`config.mk`:
```
export PLATFORM = ihp-sg13g2
export DESIGN_NAME = alu_seq_ctrl
export DESIGN_NICKNAME = d
export VERILOG_FILES = /design/src/rtl/alu_seq_ctrl.sv
export SDC_FILE = /design/constraint.sdc
export NUM_CORES = 1
export LEC_CHECK = 0
export BUFFER_PORTS_ARGS = -buffer_cell sg13g2_buf_1
export CAP_MARGIN = 30
export CORE_MARGIN = 24
export CORE_UTILIZATION = 47
export DETAILED_ROUTE_END_ITERATION = 10
export GPL_TIMING_DRIVEN = 0
export MAX_ROUTING_LAYER = Metal4
export PLACE_DENSITY = 0.82
export SYNTH_ARGS = -nofsm -noshare
export SYNTH_HDL_FRONTEND = slang
export SYNTH_SLANG_ARGS = --single-unit
```
`constraint.sdc`:
```
create_clock -name clk -period 1.1 [get_ports clk]
set_input_delay 0.22 -clock clk [delete_from_list [all_inputs] [get_ports clk]]
set_output_delay 0.22 -clock clk [all_outputs]
set_load 0.02 [all_outputs]
```
`src/rtl/alu_seq_ctrl.sv`:
```
// alu_seq_ctrl: command sequencer for the register-file/ALU datapath.
// Accepts one command at a time (ADD, ADDI, CMP, LOOP) over a valid/ready
// handshake and drives the datapath address/control lines, sampling the
// ALU Zero flag for compares.
//
// Ports:
//   clk, rst                        clock, synchronous active-high reset
//   cmd_valid/cmd_ready             command handshake
//   cmd_op/rd/rs1/rs2/imm           command fields (op: 00 ADD, 01 ADDI, 10 CMP, 11 LOOP)
//   AD1, AD2, AD3, WE3              register file addresses / write enable
//   ALUsrc, ALUctrl, ImmOp          ALU operand select, add/compare, immediate
//   Zero                            ALU equality flag (combinational)
//   busy, done                      in-progress flag, one-cycle completion pulse
//   cmp_eq, timeout, iter_count     status of the last command, held until next accept
module alu_seq_ctrl #(
    parameter int REG_FILE_ADDR_WIDTH = 5,
    parameter int DATA_WIDTH          = 32,
    parameter int ITER_WIDTH          = 16,
    parameter int MAX_ITER            = 65535
) (
    input  logic                           clk,
    input  logic                           rst,
    input  logic                           cmd_valid,
    output logic                           cmd_ready,
    input  logic [1:0]                     cmd_op,
    input  logic [REG_FILE_ADDR_WIDTH-1:0] cmd_rd,
    input  logic [REG_FILE_ADDR_WIDTH-1:0] cmd_rs1,
    input  logic [REG_FILE_ADDR_WIDTH-1:0] cmd_rs2,
    input  logic [DATA_WIDTH-1:0]          cmd_imm,
    output logic [REG_FILE_ADDR_WIDTH-1:0] AD1,
    output logic [REG_FILE_ADDR_WIDTH-1:0] AD2,
    output logic [REG_FILE_ADDR_WIDTH-1:0] AD3,
    output logic                           WE3,
    output logic                           ALUsrc,
    output logic                           ALUctrl,
    output logic [DATA_WIDTH-1:0]          ImmOp,
    input  logic                           Zero,
    output logic                           busy,
    output logic                           done,
    output logic                           cmp_eq,
    output logic                           timeout,
    output logic [ITER_WIDTH-1:0]          iter_count
);

    localparam logic [1:0] OP_ADD  = 2'b00;
    localparam logic [1:0] OP_ADDI = 2'b01;
    localparam logic [1:0] OP_CMP  = 2'b10;
    localparam logic [1:0] OP_LOOP = 2'b11;

    localparam logic [ITER_WIDTH-1:0] ITER_CAP = ITER_WIDTH'(MAX_ITER);

    typedef enum logic [1:0] {S_IDLE, S_EXEC, S_L_ADD, S_L_CMP} state_t;

    typedef struct packed {
        logic [1:0]                     op;
        logic [REG_FILE_ADDR_WIDTH-1:0] rd;
        logic [REG_FILE_ADDR_WIDTH-1:0] rs1;
        logic [REG_FILE_ADDR_WIDTH-1:0] rs2;
        logic [DATA_WIDTH-1:0]          imm;
    } cmd_t;

    state_t                state_q, state_d;
    cmd_t                  cmd_q, cmd_d;
    logic                  done_q, done_d;
    logic                  cmp_eq_q, cmp_eq_d;
    logic                  timeout_q, timeout_d;
    logic [ITER_WIDTH-1:0] iter_q, iter_d;
    logic                  we3_raw;

    assign cmd_ready  = (state_q == S_IDLE);
    assign busy       = !cmd_ready;
    assign done       = done_q;
    assign cmp_eq     = cmp_eq_q;
    assign timeout    = timeout_q;
    assign iter_count = iter_q;

    // Reset overrides the decoded write enable so no write can land while
    // the sequencer is being pulled back mid-operation.
    assign WE3 = we3_raw && !rst;

    always_ff @(posedge clk) begin
        if (rst) begin
            state_q   <= S_IDLE;
            cmd_q     <= '0;
            done_q    <= 1'b0;
            cmp_eq_q  <= 1'b0;
            timeout_q <= 1'b0;
            iter_q    <= '0;
        end else begin
            state_q   <= state_d;
            cmd_q     <= cmd_d;
            done_q    <= done_d;
            cmp_eq_q  <= cmp_eq_d;
            timeout_q <= timeout_d;
            iter_q    <= iter_d;
        end
    end

    // Next-state and status update.
    always_comb begin
        state_d   = state_q;
        cmd_d     = cmd_q;
        done_d    = 1'b0;
        cmp_eq_d  = cmp_eq_q;
        timeout_d = timeout_q;
        iter_d    = iter_q;
        unique case (state_q)
            S_IDLE: begin
                if (cmd_valid) begin
                    cmd_d     = '{op: cmd_op, rd: cmd_rd, rs1: cmd_rs1,
                                  rs2: cmd_rs2, imm: cmd_imm};
                    cmp_eq_d  = 1'b0;
                    timeout_d = 1'b0;
                    iter_d    = '0;
                    state_d   = (cmd_op == OP_LOOP) ? S_L_ADD : S_EXEC;
                end
            end
            S_EXEC: begin
                if (cmd_q.op == OP_CMP) cmp_eq_d = Zero;
                done_d  = 1'b1;
                state_d = S_IDLE;
            end
            S_L_ADD: begin
                iter_d  = iter_q + 1'b1;
                state_d = S_L_CMP;
            end
            S_L_CMP: begin
                // A match on the final permitted iteration counts as a match.
                if (Zero) begin
                    cmp_eq_d = 1'b1;
                    done_d   = 1'b1;
                    state_d  = S_IDLE;
                end else if (iter_q == ITER_CAP) begin
                    timeout_d = 1'b1;
                    done_d    = 1'b1;
                    state_d   = S_IDLE;
                end else begin
                    state_d = S_L_ADD;
                end
            end
            default: state_d = S_IDLE;
        endcase
    end

    // Datapath decode from state and latched command; everything idles at 0.
    always_comb begin
        AD1     = '0;
        AD2     = '0;
        AD3     = '0;
        we3_raw = 1'b0;
        ALUsrc  = 1'b0;
        ALUctrl = 1'b0;
        ImmOp   = '0;
        unique case (state_q)
            S_EXEC: begin
                AD1 = cmd_q.rs1;
                unique case (cmd_q.op)
                    OP_ADD: begin
                        AD2     = cmd_q.rs2;
                        AD3     = cmd_q.rd;
                        we3_raw = 1'b1;
                    end
                    OP_ADDI: begin
                        AD3     = cmd_q.rd;
                        ALUsrc  = 1'b1;
                        ImmOp   = cmd_q.imm;
                        we3_raw = 1'b1;
                    end
                    OP_CMP: begin
                        AD2     = cmd_q.rs2;
                        ALUctrl = 1'b1;
                    end
                    default: ;
                endcase
            end
            S_L_ADD: begin
                AD1     = cmd_q.rd;
                AD3     = cmd_q.rd;
                ALUsrc  = 1'b1;
                ImmOp   = cmd_q.imm;
                we3_raw = 1'b1;
            end
            S_L_CMP: begin
                AD1     = cmd_q.rd;
                AD2     = cmd_q.rs2;
                ALUctrl = 1'b1;
            end
            default: ;
        endcase
    end

endmodule

```
==> impl_metrics.json, run 1 <==
{
  "wirelength_um": 23200,
  "fp.dieH_um": 165.1,
  "synth.most_common_cell": "nand2_1",
  "synth_cell_types": 24,
  "syn_inst": 426,
  "drc_errors": 0,
  "internal_power_mw": 5.628,
  "sw_frac_of_total": 0.2113,
  "drtPass1Iterations": 4,
  "num_tap_cells": 0,
  "place_area_um2": 8152,
  "leakage_nw": 253.0,
  "critical-path-top-delay-family": "buffers and inverters",
  "timing.final.ws_setup_ns": -0.4877,
  "power_per_cell_area_nw_per_um2": 609.8,
  "ios": 124,
  "rrSetupSlack_ns": -0.32,
  "die_area_um2": 27250,
  "p_clk_frac": 0.279,
  "synth_ff_type": "dfrbpq_1",
  "cts_tree": "done",
  "syn2layout_area_growth_pct": 81.66,
  "fp.dieW_um": 165.1,
  "grt_pass1_vias": 3778,
  "clockRootBuffer": "buf_4",
  "clk_pin_slew_ns": 0.04,
  "violations": "fanout limit, setup timing",
  "netlist_area_um2": 6441,
  "synthTopCellsByCount": "119 x nand2_1, 70 x dfrbpq_1, 63 x a21oi_1, 50 x and2_1, 22 x buf_1",
  "gr-total-overflow": 0,
  "tns_ns": -29.34,
  "place_congestion": 0.7031,
  "layout.cells.non_filler": 729,
  "max_stage_delay_ns": 0.21,
  "startpoint_type": "flip-flop",
  "critical_path_class": "reg -> out",
  "grt_setup_unrepaired": "yes",
  "crit_arrival_ns": 1.37,
  "fin_crit_sh": 1.443,
  "ys_seq_area_frac": 0.5324,
  "holdWs_ns": 0.05197,
  "dp.cells": 642,
  "relSlewSlack": 0.8881,
  "fin_area_um2": 11700,
  "hold_viol": 0,
  "drv_fanout": 1,
  "end_kind": "output port",
  "synth_top_area_frac": 0.5324,
  "crit_slowest_cell": "dfrbpq_2",
  "routedWlPerCell_um": 31.82,
  "seqPwrFrac": 0.514,
  "grt_pass1_wl_um": 27550,
  "clock_sinks": 70,
  "yosysWarnings": 1,
  "rr_worst_depth": 12,
  "antenna_left": 0,
  "setup_viol": 120,
  "antenna_found_initial": 0,
  "drt_iter0_markers": 309,
  "row_count": 30,
  "worstPathBufferInverterCount": 5,
  "crit_start": "state_q[1]$_SDFFE_PP0P_",
  "avgSynthCellArea_um2": 15.12,
  "status": "complete, but fails checks",
  "port_buffers": 122,
  "core_area_um2": 13230,
  "skew_ns": 0.007323,
  "switching_power_mw": 1.507,
  "path_cells": "inv_1 -> nor2_2 -> a21o_2 -> and2_1 -> buf_8 -> buf_16 -> buf_16 -> and2_2 -> buf_8",
  "synth_area_leaders": "dfrbpq_1 53%, nand2_1 13%, a21oi_1 8.9%, and2_1 7.0%, o21ai_1 3.0%",
  "worst_pin_slew_ns": 0.2805,
  "r2r_end": "iter_count[6]$_SDFFE_PP0P_",
  "fillers": 358,
  "hold_buffers": 0,
  "timing.max_cap.violations": 0,
  "comb_power_share": 0.207,
  "diodes": 0,
  "viasPerCell": 5.929,
  "grt_max_degree": 17,
  "synth_top_area_cell": "dfrbpq_1",
  "fmax_ghz": 0.6298,
  "slew_viol_final": 0,
  "endpoint": "ImmOp[26]",
  "cp_max_fo": 8,
  "cts_buffers": 17,
  "clockBufferDepth": 2,
  "place_hpwl_um": 12770,
  "cts.htree.levels": 4,
  "vias": 4322,
  "timing.rr.start": "state_q[1]$_SDFFE_PP0P_",
  "nNetsFinal": 769,
  "dpl_worst_slack_ns": -0.6507,
  "synth_seq_cells": 70,
  "final_layout_size_suffix_gt1_frac": 0.4102,
  "start_util": 0.4870,
  "hold_class": "in -> reg",
  "clkLatencyLatePin_ns": 0.34,
  "irDropWorstVdd_mv": 8.115,
  "path_depth": 9,
  "fin_crit_ns": 1.588,
  "multi_input_area_um2": 3348,
  "grt_usage": 0.1273,
  "regArea_um2": 3444,
  "critPathRequiredTime_ns": 0.88
}
cell usage in the layout, fill, tap and decap left out, types with 4 or more instances in the layout:
cell type,instances
nand3_1,8
buf_4,5
nor2_1,12
and2_2,32
o21ai_1,21
a21oi_1,16
dfrbpq_2,8
and2_1,18
nor2_2,5
nand2b_1,5
buf_2,19
a21oi_2,47
a21o_1,4
nand2_1,55
tiehi,70
dfrbpq_1,62
buf_1,120
inv_1,14
buf_16,28
nor3_2,4
a22oi_1,4
nand2_2,64
buf_8,81
nor3_1,4
cells by family (layout without fill, tap and decap cells):
logic type                count (synthesis)  in the layout  share of synthesized area
muxes                                     2              2                   0.005634
buffers and inverters                    35            269                    0.03972
xor gates and xnor gates                  1              1                   0.002254
DFF                                      70             70                     0.5324
other                                     1             70                   0.001127
AOI/OAI and AO/OA                        93             93                     0.1349
and+or+nand+nor                         224            224                     0.2840
per-layer routing:
metal	wire, um	up-vias	track usage
Metal4	1911	0	0
Metal1	-	1988	-
Metal2	12260	2048	0.2413
Metal3	9028	286	0.1377
Metal5	0	-	-
cell type report:
class / count / area share
plain buffers: 27 / 0.05954
clock buffers: 22 / 0.03659
inverters: 6 / 0.004342
tie cells: 70 / 0.04342
repair buffers: 204 / 0.2710
clock inverters: 10 / 0.004652
multi-input cells: 320 / 0.2861
flip-flops and latches: 70 / 0.2943
worst reg2reg max path, stage delays in order (launching register included):
cell and delay, ns:
dfrbpq_2 0.20, buf_8 0.08, buf_1 0.08, buf_8 0.08
buf_16 0.07, buf_16 0.07, buf_8 0.07, o21ai_1 0.13
nor2b_2 0.17, buf_2 0.12, buf_8 0.09, o21ai_1 0.07
o21ai_1 0.06
flip-flops by register name (all words and copies together), names as in the netlist:
register    flops
state_q         2
cmp_eq          1
done            1
cmd_q          49
iter_count     16
timeout         1
stage by stage:
step | power (mW) | util
3_5_place_dp | 4.290 | 0.6163
6_report | 7.136 | 0.8846
3_3_place_gp | 4.232 | 0.6026
5_1_grt | 7.354 | 0.8846
2_1_floorplan | 4.057 | -
4_1_cts | 6.596 | 0.7711
what timing repair did:
item                                    CTS  global route
endpoints found under the setup margin  111           122
pin swaps                                24            69
setup buffers                            29            31
gates resized for setup                 190           192
how the worst min path moves through the flow:
stage / cells after the start / startpoint / to
global placement: 2 / cmd_q[3]$_SDFFE_PP0P_ / cmd_q[3]$_SDFFE_PP0P_
detailed placement: 2 / cmd_q[1]$_SDFFE_PP0P_ / cmd_q[1]$_SDFFE_PP0P_
global route: 3 / cmd_rs1[1] / cmd_q[38]$_SDFFE_PP0P_
floorplan: 2 / cmd_q[22]$_SDFFE_PP0P_ / cmd_q[22]$_SDFFE_PP0P_
CTS: 3 / cmd_imm[25] / cmd_q[25]$_SDFFE_PP0P_
finish: 3 / cmd_rs1[1] / cmd_q[38]$_SDFFE_PP0P_
power by group through the flow:
stage | registers (mW) | clock network (mW) | logic, mW
2_1_floorplan | 3.67 | 0 | 0.386
3_3_place_gp | 3.68 | 0 | 0.556
3_5_place_dp | 3.68 | 0 | 0.607
4_1_cts | 3.65 | 1.95 | 1.00
5_1_grt | 3.68 | 2.13 | 1.55
6_report | 3.67 | 1.99 | 1.48
Note: power is estimated with default switching activity, not from simulation.
==> run 2: changes to the inputs <==
--- a/config.mk
+++ b/config.mk
@@ -8,11 +8,11 @@
 export BUFFER_PORTS_ARGS = -buffer_cell sg13g2_buf_1
 export CAP_MARGIN = 30
 export CORE_MARGIN = 24
-export CORE_UTILIZATION = 47
+export CORE_UTILIZATION = 25
 export DETAILED_ROUTE_END_ITERATION = 10
 export GPL_TIMING_DRIVEN = 0
 export MAX_ROUTING_LAYER = Metal4
-export PLACE_DENSITY = 0.82
+export PLACE_DENSITY = 0.5
 export SYNTH_ARGS = -nofsm -noshare
 export SYNTH_HDL_FRONTEND = slang
 export SYNTH_SLANG_ARGS = --single-unit
==> run 2 against run 1 <==
  * The run still ends with fanout limit, setup timing unresolved
  * Combinational power down 26%
  * Hold slack better by 0.028 ns
  * Clock-buffer cell count unchanged
  * Setup slack better by 0.085 ns
  * Flip-flop and latch count unchanged
  * Maximum frequency up 5.7%
  * Wire length down 18%
  * Die area up 60%
  * Final cell count down 1.2%
  * Power up 12%
  * Clock power up 62%
  * Sequential power about the same
  * Largest cell class is now flip-flops and latches
==> impl_metrics.json, run 2 (same netlist as run 1, synthesis figures left out) <==
{
  "cpMostUsedCell": "buf_8",
  "fin_crit_ns": 1.502,
  "slew_viol_final": 0,
  "largest_register_ffs": 49,
  "drv_fanout": 1,
  "grt_usage": 0.08165,
  "nNetsFinal": 760,
  "critical_path_class": "reg -> out",
  "routedWlPerCell_um": 26.53,
  "drc_errors": 0,
  "clkLatencyLatePin_ns": 0.31,
  "clock_sinks": 70,
  "hold_class": "in -> reg",
  "crit_slowest_cell": "dfrbpq_2",
  "wirelength_um": 19100,
  "grt_pass1_vias": 3909,
  "skew_ns": 0.01374,
  "hold_start": "cmd_imm[2]",
  "status": "complete, but fails checks",
  "irDropWorstVdd_mv": 8.775,
  "rr_worst_depth": 9,
  "timing.max_cap.violations": 0,
  "whs_path_depth": 3,
  "fp.dieH_um": 208.5,
  "worst_pin_slew_ns": 0.2550,
  "dpl_worst_slack_ns": -0.7179,
  "hold_viol": 0,
  "cts_tree": "done",
  "fmax_ghz": 0.6657,
  "timing.final.ws_setup_ns": -0.4022,
  "ios": 124,
  "path_cells": "buf_8 -> nor2_2 -> a21o_2 -> and2_1 -> buf_8 -> buf_16 -> buf_16 -> and2_2 -> buf_8",
  "critPathRequiredTime_ns": 0.88,
  "fin_crit_sh": 1.366,
  "grt_setup_unrepaired": "yes",
  "grt_max_degree": 17,
  "place_hpwl_um": 14380,
  "gr-total-overflow": 0,
  "clockBufferDepth": 2,
  "start_util": 0.2592,
  "num_tap_cells": 0,
  "grt_pass1_wl_um": 28070,
  "fp.dieW_um": 208.5,
  "final_layout_size_suffix_gt1_frac": 0.2681,
  "syn2layout_area_growth_pct": 70.31,
  "timing.rr.start": "state_q[1]$_SDFFE_PP0P_",
  "place_congestion": 0.6832,
  "relSlewSlack": 0.8983,
  "mostFrequentLayoutCell": "buf_1",
  "rrSetupSlack_ns": -0.10,
  "row_count": 41,
  "final_cell_mix": "126 x buf_1, 109 x nand2_1, 70 x tiehi",
  "cts.htree.levels": 4,
  "die_area_um2": 43480,
  "vias": 3604,
  "fin_util": 0.4415,
  "cts_buffers": 17,
  "core_area_um2": 24850,
  "fin_area_um2": 10970,
  "hold_buffers": 0,
  "viasPerCell": 5.006,
  "violations": "fanout limit, setup timing",
  "startpoint_type": "flip-flop",
  "diodes": 0,
  "leakage_nw": 965.1,
  "hold_path_end": "cmd_q[2]$_SDFFE_PP0P_",
  "crit_arrival_ns": 1.28,
  "power_per_cell_area_nw_per_um2": 727.8,
  "antenna_left": 0,
  "port_buffers": 122,
  "drtPass1Iterations": 4,
  "setup_viol": 63,
  "largest_register": "cmd_q",
  "r2r_end": "iter_count[8]$_SDFFE_PP0P_",
  "clockRootBuffer": "buf_8",
  "place_area_um2": 8152,
  "antenna_found_initial": 0,
  "max_stage_delay_ns": 0.20,
  "end_kind": "output port",
  "drt_iter0_markers": 145,
  "cp_max_fo": 8,
  "clk_pin_slew_ns": 0.03
}
==> run 2: cell count changes in the layout (fill, tap and decap cells not counted), sizes merged <==
| cell | previous run | this run |
|---|---|---|
| buf | 253 | 244 |
==> run 2: timing repair <==
action | 4_1_cts | 5_1_grt
resized for setup | 181 | 59
pin swaps | 19 | 10
setup buffers | 36 | 25
setup endpoints to repair | 111 | 111
hold endpoints to repair | 0 | 0
==> run 2: critical path: cells and delay by family (launching register included) <==
family                 cells  cell delay [ns]
AO/OA/AOI/OAI              1             0.12
buffers and inverters      5             0.41
flip-flops                 1             0.20
AND/OR/NAND/NOR            3             0.26
==> run 2: cell type report <==
class / count / area [um^2]
Fill cell: 1525 / 13880
Sequential cell: 70 / 3447
Multi-Input combinational cell: 320 / 2936
Timing Repair Buffer: 197 / 2745
Clock buffer: 22 / 785.6
Tie cell: 70 / 508.0
Buffer: 25 / 440.9
Clock inverter: 10 / 54.43
Inverter: 6 / 52.62
==> run 2: stage by stage <==
step                      instances  hold slack, ns   TNS, ns  total power [mW]
final                           720         0.07979    -16.96             7.984
after global placement          617          0.2850    -16.80             4.266
after global routing            720         0.03518    -21.49             8.296
after detailed placement        642          0.2902    -37.58             4.318
after floorplan                 495          0.2765  -0.09851             4.057
after CTS                       708         0.06506    -21.97             7.957
==> run 2: worst max-delay path by stage <==
stage / startpoint / end / slack, ns / cells after the start
detailed placement: state_q[1]$_SDFFE_PP0P_ / ImmOp[30] / -0.72 / 10
finish: state_q[1]$_SDFFE_PP0P_ / ImmOp[30] / -0.40 / 9
global route: state_q[1]$_SDFFE_PP0P_ / ImmOp[14] / -0.46 / 9
floorplan: iter_count[0]$_SDFFE_PP0P_ / iter_count[12]$_SDFFE_PP0P_ / -0.07 / 5
global placement: state_q[1]$_SDFFE_PP0P_ / ImmOp[30] / -0.33 / 8
CTS: state_q[1]$_SDFFE_PP0P_ / ImmOp[30] / -0.48 / 10
==> run 2: report_power, final <==
group / total (mW) / switching (mW) / internal, mW
combinational: 1.10 / 0.483 / 0.617
sequential: 3.66 / 0.0454 / 3.61
clock: 3.23 / 0.973 / 2.25
total: 7.98 / 1.50 / 6.48
==> run 2: routing by layer <==
metal / up-vias / routed length (um) / track usage
Metal3: 22 / 8570 / 0.09632
Metal4: 0 / 90 / 0
Metal2: 1608 / 10440 / 0.1446
Metal1: 1974 / - / -
Metal5: - / 0 / -
